This design was run with a modified .lib file in place of the original IHP SG13G2 PDK's. Gate delays, capacitances and power were changed (see the excerpt below), so these are not the results of the original IHP SG13G2. The PDK's .lef, .gds and wire RC files are unchanged.

## src/rtl/cordic_engine.sv

```systemverilog
// Fully pipelined CORDIC engine for sign-magnitude Q7.8 operands (rotation and vectoring).
// The x/y lanes run two bits wider than IW so CORDIC gain and pre-rotation can never wrap.
module cordic_engine #(
    parameter int ITER = 14,
    parameter int IW   = 24
) (
    input  logic        clk,
    input  logic        reset,
    input  logic        mode,
    input  logic [15:0] x,
    input  logic [15:0] y,
    input  logic [15:0] z,
    output logic [15:0] res1,
    output logic [15:0] res2
);
    localparam int XW = IW + 2;
    localparam int PW = XW + 18;
    localparam int NS = ITER + 2;
    localparam logic signed [IW-1:0] PI     = IW'(205887);
    localparam logic signed [IW-1:0] PI_2   = IW'(102944);
    localparam logic signed [17:0]   KSCALE = 18'sd39797;

    function automatic logic signed [IW-1:0] atan_q16(input int i);
        case (i)
            0:       return IW'(51472);
            1:       return IW'(30385);
            2:       return IW'(16055);
            3:       return IW'(8150);
            4:       return IW'(4091);
            5:       return IW'(2047);
            6:       return IW'(1024);
            7:       return IW'(512);
            default: return IW'(65536 >> i);
        endcase
    endfunction

    function automatic logic signed [XW-1:0] sm_to_tc(input logic [15:0] v);
        logic signed [XW-1:0] mag;
        mag = XW'({v[14:0], 8'h00});
        return v[15] ? -mag : mag;
    endfunction

    // Input carries 32 fraction bits; round half away from zero to 8, saturate, never emit -0.
    function automatic logic [15:0] to_sm(input logic signed [PW-1:0] v);
        logic [PW-1:0] mag;
        logic [PW-1:0] rnd;
        mag = v[PW-1] ? -v : v;
        rnd = (mag + (PW'(1) << 23)) >> 24;
        if (rnd > PW'(32767)) rnd = PW'(32767);
        return {v[PW-1] && (rnd != '0), rnd[14:0]};
    endfunction

    logic signed [XW-1:0] xs [NS];
    logic signed [XW-1:0] ys [NS];
    logic signed [IW-1:0] zs [NS];
    logic                 ms [NS];

    logic signed [XW-1:0] s1_x, s1_y;
    logic signed [IW-1:0] s1_z, zc;

    always_comb begin
        s1_x = xs[0];
        s1_y = ys[0];
        s1_z = '0;
        zc   = zs[0];
        if (ms[0]) begin
            if (zs[0] > PI) zc = PI;
            else if (zs[0] < -PI) zc = -PI;
            s1_z = zc;
            if (zc > PI_2) begin
                s1_x = -xs[0];
                s1_y = -ys[0];
                s1_z = zc - PI;
            end else if (zc < -PI_2) begin
                s1_x = -xs[0];
                s1_y = -ys[0];
                s1_z = zc + PI;
            end
        end else if (xs[0][XW-1]) begin
            s1_x = -xs[0];
            s1_y = -ys[0];
            s1_z = ys[0][XW-1] ? -PI : PI;
        end
    end

    logic signed [XW-1:0] rx [ITER];
    logic signed [XW-1:0] ry [ITER];
    logic signed [IW-1:0] rz [ITER];

    // Condition true means d = -1: z below zero in rotation, y non-negative in vectoring.
    always_comb begin
        for (int i = 0; i < ITER; i++) begin
            rx[i] = xs[i+1];
            ry[i] = ys[i+1];
            rz[i] = zs[i+1];
            if (ms[i+1] ? zs[i+1][IW-1] : !ys[i+1][XW-1]) begin
                rx[i] = xs[i+1] + (ys[i+1] >>> i);
                ry[i] = ys[i+1] - (xs[i+1] >>> i);
                rz[i] = zs[i+1] + atan_q16(i);
            end else begin
                rx[i] = xs[i+1] - (ys[i+1] >>> i);
                ry[i] = ys[i+1] + (xs[i+1] >>> i);
                rz[i] = zs[i+1] - atan_q16(i);
            end
        end
    end

    logic signed [PW-1:0] px, py, pz;
    logic [15:0]          f1, f2;

    // A zero vector leaves x at exactly zero; its angle lane holds junk and is forced to 0.
    always_comb begin
        px = PW'(xs[NS-1]) * PW'(KSCALE);
        py = PW'(ys[NS-1]) * PW'(KSCALE);
        pz = {{(PW-IW-16){zs[NS-1][IW-1]}}, zs[NS-1], 16'h0000};
        f1 = to_sm(px);
        if (ms[NS-1]) f2 = to_sm(py);
        else if (xs[NS-1] == '0) f2 = '0;
        else f2 = to_sm(pz);
    end

    always_ff @(posedge clk or negedge reset) begin
        if (!reset) begin
            for (int i = 0; i < NS; i++) begin
                xs[i] <= '0;
                ys[i] <= '0;
                zs[i] <= '0;
                ms[i] <= 1'b0;
            end
            res1 <= '0;
            res2 <= '0;
        end else begin
            xs[0] <= sm_to_tc(x);
            ys[0] <= sm_to_tc(y);
            zs[0] <= IW'(sm_to_tc(z));
            ms[0] <= mode;
            xs[1] <= s1_x;
            ys[1] <= s1_y;
            zs[1] <= s1_z;
            ms[1] <= ms[0];
            for (int i = 0; i < ITER; i++) begin
                xs[i+2] <= rx[i];
                ys[i+2] <= ry[i];
                zs[i+2] <= rz[i];
                ms[i+2] <= ms[i+1];
            end
            res1 <= f1;
            res2 <= f2;
        end
    end
endmodule

```

## config.mk

```make
export PLATFORM = ihp-sg13g2
export DESIGN_NAME = cordic_engine
export DESIGN_NICKNAME = d
export VERILOG_FILES = /design/src/rtl/cordic_engine.sv
export SDC_FILE = /design/constraint.sdc
export NUM_CORES = 2
export LEC_CHECK = 0
export BUFFER_PORTS_ARGS = -buffer_cell sg13g2_buf_2
export CORE_UTILIZATION = 61
export CTS_CLUSTER_DIAMETER = 30
export DETAILED_ROUTE_END_ITERATION = 6
export HOLD_SLACK_MARGIN = 0.05
export LIB_FILES = /design/modified/sg13g2_stdcell_typ_1p20V_25C.lib
export PLACE_DENSITY = 0.78
export SYNTH_ARGS = -nofsm -noshare
export SYNTH_HDL_FRONTEND = slang
export SYNTH_SLANG_ARGS = --single-unit
```

## constraint.sdc

```tcl
create_clock -name clk -period 6.8 [get_ports clk]
set_clock_uncertainty 0.05 [all_clocks]
set_input_delay 0.34 -clock clk [delete_from_list [all_inputs] [get_ports clk]]
set_output_delay 0.34 -clock clk [all_outputs]
set_load 0.005 [all_outputs]
```

## ihp-sg13g2_excerpts/config.mk

```make
# From ihp-sg13g2/config.mk (excerpt)
# A value set with ?= is a default, which the design's own settings replace.
export DONT_USE_CELLS += \
sg13g2_lgcp_1 \
sg13g2_sighold \
sg13g2_slgcp_1 \
sg13g2_dfrbp_2
export MIN_ROUTING_LAYER    ?= Metal2
export MAX_ROUTING_LAYER    ?= Metal5
```

## ihp-sg13g2_excerpts/tech.lef

```lef
# From ihp-sg13g2/lef/sg13g2_tech.lef (excerpt)
LAYER Metal1
  TYPE ROUTING ;
  DIRECTION HORIZONTAL ;
  PITCH 0.42 ;
  WIDTH 0.16 ;
END Metal1
LAYER Metal2
  TYPE ROUTING ;
  DIRECTION VERTICAL ;
  PITCH 0.48 ;
  WIDTH 0.20 ;
END Metal2
LAYER Metal3
  TYPE ROUTING ;
  DIRECTION HORIZONTAL ;
  PITCH 0.42 ;
  WIDTH 0.20 ;
END Metal3
LAYER Metal4
  TYPE ROUTING ;
  DIRECTION VERTICAL ;
  PITCH 0.48 ;
  WIDTH 0.20 ;
END Metal4
LAYER Metal5
  TYPE ROUTING ;
  DIRECTION HORIZONTAL ;
  PITCH 0.42 ;
  WIDTH 0.20 ;
END Metal5
# From ihp-sg13g2/lef/sg13g2_stdcell.lef (excerpt)
SITE CoreSite
  CLASS CORE ;
  SIZE 0.48 BY 3.78 ;
END CoreSite
```

## ihp-sg13g2_excerpts/setRC.tcl

```tcl
# From ihp-sg13g2/setRC.tcl (excerpt)
# Resistance in kohm and capacitance in pF, per um of wire. Final timing uses extracted values instead.
set_layer_rc -layer Metal2 -resistance 2.53519E-03 -capacitance 1.69121E-04
set_layer_rc -layer Metal3 -resistance 1.54329E-03 -capacitance 1.82832E-04
set_layer_rc -layer Metal4 -resistance 6.31424E-04 -capacitance 1.66454E-04
set_layer_rc -layer Metal5 -resistance 6.84051E-04 -capacitance 8.57431E-05
set_wire_rc -signal -resistance 2.07259E-03 -capacitance 1.73072E-04
set_wire_rc -clock -resistance 2.48603E-03 -capacitance 1.44812E-04
```

## ihp-sg13g2_excerpts/modified/cells.lib

```liberty
/* modified .lib (not the original values) */
/* An excerpt, not the whole library; the values are the modified ones that the flow read. Cells:
   for some kinds of gate, the type with the most total area after synthesis. Some cells of the
   worst setup path after synthesis are included. Some of that path's arcs have their delay table,
   with only the index points near the path's slews and loads. Where several tables fit an arc's
   edges, the slowest sets its delay; tables that set no delay on this path are left out. The other
   tables are samples, cut to their first index points. Everything else is left out. */
/* /design/modified/sg13g2_stdcell_typ_1p20V_25C.lib (modified) */
library (sg13g2_stdcell_typ_1p20V_25C) {
  delay_model : table_lookup;
  capacitive_load_unit (1,pf);
  leakage_power_unit : "1pW";
  time_unit : "1ns";
  voltage_unit : "1V";
  nom_voltage : 1.2;
  power_lut_template (POWER_7x7ds1) {
    variable_1 : input_transition_time;
    variable_2 : total_output_net_capacitance;
  }
  lu_table_template (TIMING_DELAY_7x7ds1) {
    variable_1 : input_net_transition;
    variable_2 : total_output_net_capacitance;
  }
  power_lut_template (passive_POWER_7x1ds1) {
    variable_1 : input_transition_time;
  }
  cell (sg13g2_a21oi_1) {
    area : 9.072;
    cell_leakage_power : 140.807;
    pin (Y) {
      direction : "output";
      function : "!((A1*A2)+B1)";
    }
    pin (A1) {
      direction : "input";
      capacitance : 0.00349615;
    }
    pin (A2) {
      direction : "input";
      capacitance : 0.00353741;
    }
    pin (B1) {
      direction : "input";
      capacitance : 0.00333882;
    }
  }
  cell (sg13g2_a221oi_1) {
    area : 14.5152;
    pin (Y) {
      direction : "output";
      function : "!((A1*A2)+(B1*B2)+C1)";
      timing () {
        related_pin : "B2";
        timing_sense : negative_unate;
        timing_type : combinational;
        when : "(A1 * !A2 * B1 * !C1)";
        cell_rise (TIMING_DELAY_7x7ds1) {
          index_1 ("0.0186, 0.0966, 0.174");
          index_2 ("0.001, 0.0234");
          values ( \
            "0.109483, 0.313038", \
            "0.138992, 0.344342", \
            "0.160639, 0.371628" \
          );
        }
      }
    }
    pin (A1) {
      direction : "input";
      capacitance : 0.0034412;
    }
    pin (A2) {
      direction : "input";
      capacitance : 0.00348287;
    }
    pin (B1) {
      direction : "input";
      capacitance : 0.00339245;
    }
    pin (B2) {
      direction : "input";
      capacitance : 0.00350388;
    }
    pin (C1) {
      direction : "input";
      capacitance : 0.00331284;
    }
  }
  cell (sg13g2_and2_1) {
    area : 9.072;
    cell_leakage_power : 218.8;
    pin (X) {
      direction : "output";
      function : "(A*B)";
    }
    pin (A) {
      direction : "input";
      capacitance : 0.00320363;
    }
    pin (B) {
      direction : "input";
      capacitance : 0.00319551;
    }
  }
  cell (sg13g2_and3_2) {
    area : 12.7008;
    pin (X) {
      direction : "output";
      function : "(A*B*C)";
      timing () {
        related_pin : "B";
        timing_sense : positive_unate;
        timing_type : combinational;
        cell_fall (TIMING_DELAY_7x7ds1) {
          index_1 ("0.0186, 0.0966");
          index_2 ("0.001, 0.0468");
          values ( \
            "0.0571568, 0.105467", \
            "0.0863919, 0.13528" \
          );
        }
      }
    }
    pin (A) {
      direction : "input";
      capacitance : 0.00321862;
    }
    pin (B) {
      direction : "input";
      capacitance : 0.00318019;
    }
    pin (C) {
      direction : "input";
      capacitance : 0.00318508;
    }
  }
  cell (sg13g2_buf_1) {
    area : 7.2576;
    cell_leakage_power : 84.9441;
    pin (X) {
      direction : "output";
      function : "A";
    }
    pin (A) {
      direction : "input";
      capacitance : 0.00239919;
    }
  }
  cell (sg13g2_buf_8) {
    area : 23.5872;
    pin (X) {
      direction : "output";
      function : "A";
      timing () {
        related_pin : "A";
        timing_sense : positive_unate;
        timing_type : combinational;
        cell_rise (TIMING_DELAY_7x7ds1) {
          index_1 ("0.0186, 0.0966");
          index_2 ("0.001, 0.1872");
          values ( \
            "0.0586639, 0.135147", \
            "0.0983624, 0.17608" \
          );
        }
      }
    }
    pin (A) {
      direction : "input";
      capacitance : 0.00907973;
    }
  }
  cell (sg13g2_dfrbpq_1) {
    area : 48.9888;
    cell_leakage_power : 464.57;
    pin (Q) {
      direction : "output";
      function : "IQ";
      timing () {
        related_pin : "CLK";
        timing_sense : non_unate;
        timing_type : rising_edge;
        cell_rise (TIMING_DELAY_7x7ds1) {
          index_1 ("0.0186, 0.0966");
          index_2 ("0.001, 0.0234, 0.039");
          values ( \
            "0.118797, 0.168383, 0.201303", \
            "0.147351, 0.197374, 0.230382" \
          );
        }
      }
    }
    pin (CLK) {
      direction : "input";
      capacitance : 0.00271429;
      internal_power () {
        rise_power (passive_POWER_7x1ds1) {
          index_1 ("0.0186, 0.0966");
          values ( \
            "0.0149132, 0.0143917" \
          );
        }
      }
    }
    pin (D) {
      direction : "input";
      capacitance : 0.00139123;
    }
    pin (RESET_B) {
      direction : "input";
      capacitance : 0.00498493;
    }
    ff (IQ,IQN) {
      clear : "RESET_B'";
      clocked_on : "CLK";
      next_state : "D";
    }
  }
  cell (sg13g2_inv_1) {
    area : 5.4432;
    cell_leakage_power : 51.0326;
    pin (Y) {
      direction : "output";
      function : "!(A)";
      timing () {
        related_pin : "A";
        timing_sense : negative_unate;
        timing_type : combinational;
        cell_rise (TIMING_DELAY_7x7ds1) {
          index_1 ("0.0186, 0.0966, 0.174");
          index_2 ("0.001, 0.0234");
          values ( \
            "0.0131614, 0.054334", \
            "0.0254934, 0.0815226", \
            "0.031654, 0.103059" \
          );
        }
      }
    }
    pin (A) {
      direction : "input";
      capacitance : 0.00387106;
    }
  }
  cell (sg13g2_mux2_1) {
    area : 18.144;
    cell_leakage_power : 226.632;
    pin (X) {
      direction : "output";
      function : "(!S*A0)+(S*A1)";
      timing () {
        related_pin : "S";
        timing_sense : negative_unate;
        timing_type : combinational;
        when : "(A0 * !A1)";
        cell_fall (TIMING_DELAY_7x7ds1) {
          index_1 ("0.0186, 0.0966");
          index_2 ("0.001, 0.0234");
          values ( \
            "0.117816, 0.173981", \
            "0.146193, 0.202297" \
          );
        }
      }
    }
    pin (A0) {
      direction : "input";
      capacitance : 0.00369813;
    }
    pin (A1) {
      direction : "input";
      capacitance : 0.00383653;
    }
    pin (S) {
      direction : "input";
      capacitance : 0.00671691;
    }
  }
  cell (sg13g2_nand2_1) {
    area : 7.2576;
    cell_leakage_power : 128.368;
    pin (Y) {
      direction : "output";
      function : "!(A*B)";
    }
    pin (A) {
      direction : "input";
      capacitance : 0.00354969;
    }
    pin (B) {
      direction : "input";
      capacitance : 0.00366309;
    }
  }
  cell (sg13g2_nand4_1) {
    area : 10.8864;
    pin (Y) {
      direction : "output";
      function : "!(A*B*C*D)";
      timing () {
        related_pin : "B";
        timing_sense : negative_unate;
        timing_type : combinational;
        cell_fall (TIMING_DELAY_7x7ds1) {
          index_1 ("0.0186, 0.0966, 0.174");
          index_2 ("0.001, 0.0234");
          values ( \
            "0.0619642, 0.216802", \
            "0.0844809, 0.244666", \
            "0.100516, 0.271088" \
          );
        }
      }
    }
    pin (A) {
      direction : "input";
      capacitance : 0.00353137;
    }
    pin (B) {
      direction : "input";
      capacitance : 0.00370272;
    }
    pin (C) {
      direction : "input";
      capacitance : 0.00372576;
    }
    pin (D) {
      direction : "input";
      capacitance : 0.00368919;
    }
  }
  cell (sg13g2_nor2_1) {
    area : 7.2576;
    cell_leakage_power : 78.7773;
    pin (Y) {
      direction : "output";
      function : "!(A+B)";
    }
    pin (A) {
      direction : "input";
      capacitance : 0.00407451;
    }
    pin (B) {
      direction : "input";
      capacitance : 0.00391154;
    }
  }
  cell (sg13g2_nor2b_2) {
    area : 12.7008;
    pin (Y) {
      direction : "output";
      function : "!(A+!B_N)";
      timing () {
        related_pin : "B_N";
        timing_sense : positive_unate;
        timing_type : combinational;
        cell_rise (TIMING_DELAY_7x7ds1) {
          index_1 ("0.0186, 0.0966");
          index_2 ("0.001, 0.0468");
          values ( \
            "0.04792, 0.130529", \
            "0.0711162, 0.153797" \
          );
        }
      }
    }
    pin (A) {
      direction : "input";
      capacitance : 0.00760001;
    }
    pin (B_N) {
      direction : "input";
      capacitance : 0.00359183;
    }
  }
  cell (sg13g2_o21ai_1) {
    area : 9.072;
    cell_leakage_power : 159.566;
    pin (Y) {
      direction : "output";
      function : "!((A1+A2)*B1)";
      timing () {
        related_pin : "A1";
        timing_sense : negative_unate;
        timing_type : combinational;
        cell_rise (TIMING_DELAY_7x7ds1) {
          index_1 ("0.0186, 0.0966, 0.174");
          index_2 ("0.001, 0.0234, 0.039");
          values ( \
            "0.0634994, 0.212446, 0.314435", \
            "0.0905809, 0.24323, 0.345488", \
            "0.10819, 0.269577, 0.372209" \
          );
        }
      }
      internal_power () {
        related_pin : "B1";
        rise_power (POWER_7x7ds1) {
          index_1 ("0.0186, 0.0966, 0.174");
          index_2 ("0.001, 0.0234, 0.039");
          values ( \
            "0.00201958, 0.00263202, 0.00262293", \
            "0.00183669, 0.00235055, 0.00239703", \
            "0.00201351, 0.00217805, 0.00234066" \
          );
        }
      }
    }
    pin (A1) {
      direction : "input";
      capacitance : 0.00330412;
    }
    pin (A2) {
      direction : "input";
      capacitance : 0.00327379;
    }
    pin (B1) {
      direction : "input";
      capacitance : 0.00314544;
    }
  }
  cell (sg13g2_or2_1) {
    area : 9.072;
    cell_leakage_power : 155.108;
    pin (X) {
      direction : "output";
      function : "(A+B)";
      timing () {
        related_pin : "A";
        timing_sense : positive_unate;
        timing_type : combinational;
        cell_rise (TIMING_DELAY_7x7ds1) {
          index_1 ("0.0186, 0.0966, 0.174");
          index_2 ("0.001, 0.0234, 0.039");
          values ( \
            "0.062567, 0.135799, 0.184009", \
            "0.103819, 0.177631, 0.225901", \
            "0.130422, 0.205199, 0.253423" \
          );
        }
      }
    }
    pin (A) {
      direction : "input";
      capacitance : 0.0025675;
    }
    pin (B) {
      direction : "input";
      capacitance : 0.002389;
    }
  }
  cell (sg13g2_xnor2_1) {
    area : 14.5152;
    cell_leakage_power : 210.348;
    pin (Y) {
      direction : "output";
      function : "!(A^B)";
      timing () {
        related_pin : "B";
        timing_sense : non_unate;
        timing_type : combinational;
        cell_rise (TIMING_DELAY_7x7ds1) {
          index_1 ("0.0186, 0.0966, 0.174");
          index_2 ("0.001, 0.0234");
          values ( \
            "0.0301696, 0.115334", \
            "0.048281, 0.138383", \
            "0.0596397, 0.160318" \
          );
        }
      }
      internal_power () {
        related_pin : "B";
        rise_power (POWER_7x7ds1) {
          index_1 ("0.0186, 0.0966");
          index_2 ("0.001, 0.0234, 0.039");
          values ( \
            "0.00898877, 0.00895141, 0.00874748", \
            "0.00860774, 0.00878589, 0.0087426" \
          );
        }
      }
    }
    pin (A) {
      direction : "input";
      capacitance : 0.00781429;
    }
    pin (B) {
      direction : "input";
      capacitance : 0.00707275;
    }
  }
}
```

Results with the modified .lib:
; ---- Word level (Yosys, flattened, before mapping)
; Index checks and enable logic that the tools add are counted.
[word_totals]
register_bits = 1264
input_bits = 51
word_cells = 278
[op_classes]
n_addsub = 96
mul = 2
order_cmp = 7
muxes = 86
n_reduce_logical = 21
[op_table]
columns = op, n
row1 = 26-bit two-way mux, 38
row2 = 24-bit two-way mux, 23
row3 = 44-bit two-way mux, 6
row4 = "44-bit by 24-bit adder with 44-bit output, second input constant", 3
row5 = 44-bit nonzero test, 3
row6 = 43-bit negator with 44-bit output, 2
row7 = "26-bit by 17-bit multiplier with 43-bit output, second input constant", 2
row8 = "20-bit by 15-bit > comparator with 1-bit output, second input constant", 3
row9 = 20-bit two-way mux, 3
row10 = 26-bit by 13-bit adder with 26-bit output, 2
row11 = 26-bit by 14-bit adder with 26-bit output, 2
row12 = 26-bit by 15-bit adder with 26-bit output, 2
row13 = 26-bit by 16-bit adder with 26-bit output, 2
row14 = 26-bit by 17-bit adder with 26-bit output, 2
row15 = 26-bit by 18-bit adder with 26-bit output, 2
row16 = 26-bit by 19-bit adder with 26-bit output, 2
row17 = 26-bit by 20-bit adder with 26-bit output, 2
row18 = 26-bit by 21-bit adder with 26-bit output, 2
row19 = 26-bit by 22-bit adder with 26-bit output, 2
row20 = 26-bit by 23-bit adder with 26-bit output, 2
row21 = 26-bit by 24-bit adder with 26-bit output, 2
row22 = 26-bit by 25-bit adder with 26-bit output, 2
row23 = 23-bit negator with 26-bit output, 2
row24 = 26-bit negator, 2
row25 = 54 further kinds, 99

; ---- Longest topological paths before layout
[logic_depth]
ltp_word = 11
depth_mapped = 42
mapped_depth_nobuf = 27

; ---- Worst setup path before layout
; No wires, ideal clock.
[synth_timing]
path_kind = reg-to-reg
from = register xs[8] (netlist name)
to = register res1[12]
setup_ps = 90
t_arrival_ps = 4131
required_ps = 6660
setup_slack_ps = 2528
stages_incl_launch_ff = 41
period_less_slack_ps = 4272
path_cell_list = dfrbpq_1 -> buf_8 -> buf_8 -> nor2b_2 -> xnor2_1 -> buf_8 -> mux2_1 -> a221oi_1 -> buf_1 -> xor2_1 -> xnor2_1 -> xor2_1 -> mux2_1 -> buf_2 -> or3_1 -> buf_2 -> and2_1 -> buf_1 -> [5 not listed] -> buf_8 -> or2_1 -> buf_2 -> a221oi_1 -> nand2b_2 -> a21o_1 -> buf_8 -> nand3_1 -> nor4_2 -> nand4_1 -> buf_8 -> a21o_1 -> buf_8 -> and3_2 -> buf_8 -> mux2_1 -> nand2b_1 -> a21o_1
[synth_between]
elab_chain_cells = 6
[synth_rtl]
columns = item, line_no
row1 = start: declaration, 53  ; logic signed [XW-1:0] xs [NS];
row2 = start signal: indexed assignment, 142  ; xs[i+2] <= rx[i];
row3 = 26-bit by 17-bit multiplier with 43-bit output (*), 113  ; px = PW'(xs[NS-1]) * PW'(KSCALE);
row4 = 43-bit negator with 44-bit output, 47  ; mag = v[PW-1] ? -v : v;
row5 = 44-bit two-way mux (*), 47
row6 = 44-bit by 24-bit adder with 44-bit output (*), 48  ; rnd = (mag + (PW'(1) << 23)) >> 24;
row7 = 20-bit by 15-bit > comparator with 1-bit output, 49  ; if (rnd > PW'(32767)) rnd = PW'(32767);
row8 = 20-bit two-way mux (*), 49
row9 = via f1[12], 109  ; logic [15:0] f1, f2;
row10 = end signal: assignment, 130  ; res1 <= '0;
row11 = end signal: assignment, 147  ; res1 <= f1;
row12 = end: declaration, 13  ; output logic [15:0] res1,
; The timed path passes the listed nets; every way through them passes the cells marked *.

; ---- Worst setup path in the final report
[layout_timing]
from = register xs[6] (netlist name)
to = register res1[8]
; Same word-level chain as after synthesis.

; ---- Cells and area after synthesis, for the excerpt's cell types
[synth_cell_usage]
columns = cell_type, n, total_area_um2
row1 = dfrbpq_1, 1160, 56827.0
row2 = xnor2_1, 2200, 31933.4
row3 = o21ai_1, 1176, 10668.7
row4 = buf_1, 1442, 10465.5
row5 = a21oi_1, 1113, 10097.1
row6 = nor2_1, 1328, 9638.1
row7 = nand2_1, 1225, 8890.6
row8 = a221oi_1, 237, 3440.1
row9 = mux2_1, 169, 3066.3
row10 = and2_1, 334, 3030.0
row11 = inv_1, 504, 2743.4
row12 = buf_8, 102, 2405.9
row13 = or2_1, 224, 2032.1
row14 = nand4_1, 128, 1393.5
row15 = nor2b_2, 3, 38.1
row16 = and3_2, 1, 12.7
row17 = other types (27), 3990, 44994.4
row18 = all cells, 15336, 201676.9

; ---- Cell delays on the worst setup path before layout
; No wires, ideal clock.
[synth_launch]
path_kind = reg-to-reg
launch_clk_at_ns = 0.0000
[synth_path_arcs]
columns = cell_type, arc, edge_in_out, input_slew_ns, fanout, load_pF, arc_delay_ns
row1 = dfrbpq_1, CLK -> Q, rise -> rise, 0.0000, 1, 0.0092, 0.1302
row2 = buf_8, A -> X, rise -> rise, 0.0370, 7, 0.0364, 0.0827
row3 = buf_8, A -> X, rise -> rise, 0.0339, 10, 0.0471, 0.0854
row4 = nor2b_2, B_N -> Y, rise -> rise, 0.0391, 3, 0.0140, 0.0774
row5 = xnor2_1, B -> Y, rise -> rise, 0.0463, 1, 0.0092, 0.0685
row6 = buf_8, A -> X, rise -> rise, 0.0695, 10, 0.0558, 0.1073
row7 = mux2_1, S -> X, rise -> fall, 0.0449, 1, 0.0034, 0.1335
row8 = a221oi_1, B2 -> Y, fall -> rise, 0.0313, 1, 0.0024, 0.1273
row9 = buf_1, A -> X, rise -> rise, 0.1028, 3, 0.0157, 0.1346
row10 = xor2_1, A -> X, rise -> rise, 0.0785, 2, 0.0151, 0.1178
row11 = xnor2_1, A -> Y, rise -> rise, 0.0982, 1, 0.0072, 0.0791
row12 = xor2_1, B -> X, rise -> rise, 0.0652, 3, 0.0203, 0.1316
row13 = [17 not listed], --, --, --, --, --, --
row14 = buf_8, A -> X, rise -> rise, 0.0533, 4, 0.0189, 0.0837
row15 = nand3_1, C -> Y, rise -> fall, 0.0258, 2, 0.0114, 0.1066
row16 = nor4_2, C -> Y, fall -> rise, 0.1053, 2, 0.0074, 0.0951
row17 = nand4_1, B -> Y, rise -> fall, 0.0839, 1, 0.0089, 0.1372
row18 = buf_8, A -> X, fall -> fall, 0.1200, 10, 0.0376, 0.1270
row19 = a21o_1, A1 -> X, fall -> fall, 0.0347, 1, 0.0089, 0.1232
row20 = buf_8, A -> X, fall -> fall, 0.0457, 8, 0.0316, 0.0911
row21 = and3_2, B -> X, fall -> fall, 0.0296, 1, 0.0089, 0.0697
row22 = buf_8, A -> X, fall -> fall, 0.0230, 5, 0.0243, 0.0770
row23 = mux2_1, S -> X, fall -> rise, 0.0261, 1, 0.0039, 0.1085
row24 = nand2b_1, B -> Y, rise -> fall, 0.0307, 1, 0.0032, 0.0442
row25 = a21o_1, A1 -> X, fall -> fall, 0.0302, 1, 0.0014, 0.0996
[synth_path_end]
t_arrival_ns = 4.1313
required_ns = 6.6595
setup_slack_ns = 2.5283

Results with the modified .lib:
==> reports/qor.txt <==
Routability congestion estimate: 0.524
Final WL: 374 mm
Cell taking the most area after synthesis: dfrbpq_1
ANT nets after route: 0
Antenna violations before repair: 18
Area contributors post-synth: dfrbpq_1 (28%), xnor2_1 (16%), o21ai_1 (5.3%)
Hold Path Depth: 0
Core Area: 328000 um2
Wl on Metal2: 197 mm
First-pass GRT wire length: 587 mm
Post-synth top area share: 28.2%
Worst hold path type: reg2reg
Final setup viols: 0
Worst path slowest cell: a221oi_1
Layout Nets: 14.7k
CTS tree: built
#FFs+latches synth: 1160
Crit path launch type: flip-flop
Setup Buffers After CTS: 0
Post-Syn Instances: 15.3k
Top post-synthesis cells by count: xnor2_1 (2200), buf_1 (1442), nor2_1 (1328)
Detailed Route Iter0 Violations: 7591
Number of max-cap violations: 0
Relative slew slack: 74.6%
Crit. Startpoint: xs[6]$_DFF_PN0_
Fraction of layout cells with a size suffix above 1: 4.69%
# DRC: 0
Worst-path clk slew: 0.02 ns
Final TNS setup: 0 ns
Vias in the first global route: 90.8k
Wire length per cell: 25.3 um
Post-Syn Nets: 15.4k
CP most frequent cell: buf_1
CP Class: reg2reg
Reg2reg end: res1[8]$_DFF_PN0_
RSZ-0062 raised after global routing: no
CTS sink count: 1160
DRT Pass-1 Iters: 7
Worst-Margin Slew: 0.638 ns
Hold buffer count at CTS: 85
Gr ovfl total: 0
Max-fanout violation count: 1
Fin crit share: 84.5%
FF-to-FF setup slack: 1.06 ns
Initial core utilization: 61.5%
Worst hold endpoint: zs[24]$_DFF_PN0_
Average cell area after synthesis: 13.2 um2
Metal3 wire length: 141 mm
I/O Buffers: 82
Sequential share of the synthesized area: 28.2%
Crit-path max cell delay: 0.46 ns
Rows: 151
Die width: 610 um
Failing checks: fanout limit
Synthesis Warnings: 1
Slew Limit Fails: 0
Largest net degree at the start of global routing: 17
Post-DP HPWL: 292 mm
Via density: 6.71
Max frequency: 174 MHz
Metal4 WL: 35.4 mm
Peak fanout along the critical path: 8
Ys flop type: dfrbpq_1
Mapped Area: 202000 um2
Skew-Pair Late Insertion Delay: 0.48 ns
Worst Hold Launch: zs[48]$_DFF_PN0_
Tot GR Track Use: 12.5%
Vias: 99.2k
I/O Pins: 83
Reg2reg path depth: 31
CP arrival: 6.09 ns
Post-cts gate resize count: 0
Final hold viol count: 0
Num CTS Buffers: 337
Reg2reg start: xs[6]$_DFF_PN0_
Worst path required time: 7.15 ns
Final Critical Period: 5.74 ns
Count leader, synth: xnor2_1
H-tree levels: 6
Status: finished, violations left
Crit path capture type: flip-flop
Post-synth cell types: 43
Root Buffer: buf_16
Tapcells: 0
Area delta synth->final: 3.70%
Max clock buf depth: 4
Die Height: 610 um
Die area: 372000 um2
## layer usage
metal	vias up	part of all wire, %	global-route usage [%]
Metal3	4485	38	17.1
Metal5	-	0.27	0.0136
Metal1	49700	-	-
Metal2	44900	53	33.2
Metal4	106	9.4	1.22
## registers in the layout, indices dropped and copies added, names as in the netlist
signal  flops
zs        340
xs        375
res1       16
res2       16
pz         24
ys        373
ms         16
## layout make-up
class,instances,area (um2)
fill,16300,119000
inverter,516,2840
clock inverter,13,142
multi-input combinational,11600,123000
antenna,2,10.9
clock buffer,497,18000
timing repair buffer,968,7960
sequential,1160,56800
## how the worst max path moves through the flow
stage,to,cells after the start
5_1_grt,res2[6]$_DFF_PN0_,30
3_3_place_gp,res1[8]$_DFF_PN0_,31
2_1_floorplan,res1[12]$_DFF_PN0_,40
3_5_place_dp,res1[8]$_DFF_PN0_,31
6_report,res1[8]$_DFF_PN0_,31
4_1_cts,res1[8]$_DFF_PN0_,31
## logic make-up after synthesis
group	after synthesis	share of synthesized area (%)
compound gates	3177	15.9
xor+xnor	2856	20.6
buf+inv	2544	10.6
flops	1160	28.2
mux	170	1.54
simple gates	5429	23.2
## critical path: cells and delay by family, from the launching register on
| kind | cells | cell delay (ns) |
|---|---|---|
| AO/OA/AOI/OAI | 11 | 2.33 |
| AND/OR/NAND/NOR | 11 | 1.73 |
| buffers and inverters | 7 | 1.15 |
| flip-flops | 1 | 0.21 |
| XOR/XNOR | 2 | 0.18 |
## metrics by stage
| step | instance area [um2] | setup slack (ns) | hold slack, ns | instances | util [%] |
|---|---|---|---|---|---|
| after CTS | 209000 | 1.13 | 0.0592 | 14800 | 63.8 |
| after global routing | 209000 | 0.673 | 0.0668 | 14800 | 63.8 |
| after global placement | 190000 | 1.17 | 0.0888 | 14200 | 57.8 |
| final | 209000 | 1.06 | 0.0878 | 14800 | 63.8 |
| after floorplan | 202000 | 2.53 | 0.0885 | 15300 | - |
| after detailed placement | 190000 | 1.11 | 0.0890 | 14200 | 57.8 |
## placed cells by master (no fill, tap or decap), types with 38 or more instances in the layout
cell / count
buf_2: 139
a22oi_1: 263
or3_1: 93
dfrbpq_1: 1160
nand2_1: 1225
dlygate4sd3_1: 86
nor2_1: 1328
xor2_1: 656
or4_1: 38
nor4_1: 120
nand3b_1: 77
nand4_1: 128
buf_4: 43
a21oi_1: 1113
xnor2_1: 2200
buf_1: 796
nand2b_1: 506
buf_8: 60
o21ai_1: 1176
inv_1: 504
buf_16: 341
a21oi_2: 48
and3_1: 106
nor3_1: 421
a221oi_1: 237
nor2b_1: 318
and2_1: 334
or2_1: 224
nand3_1: 428
a21o_1: 335
mux2_1: 169
and4_1: 50
Power is left out: the tool's default activity adds up to more than one toggle a clock period on the data nets, which glitch-free logic cannot reach.
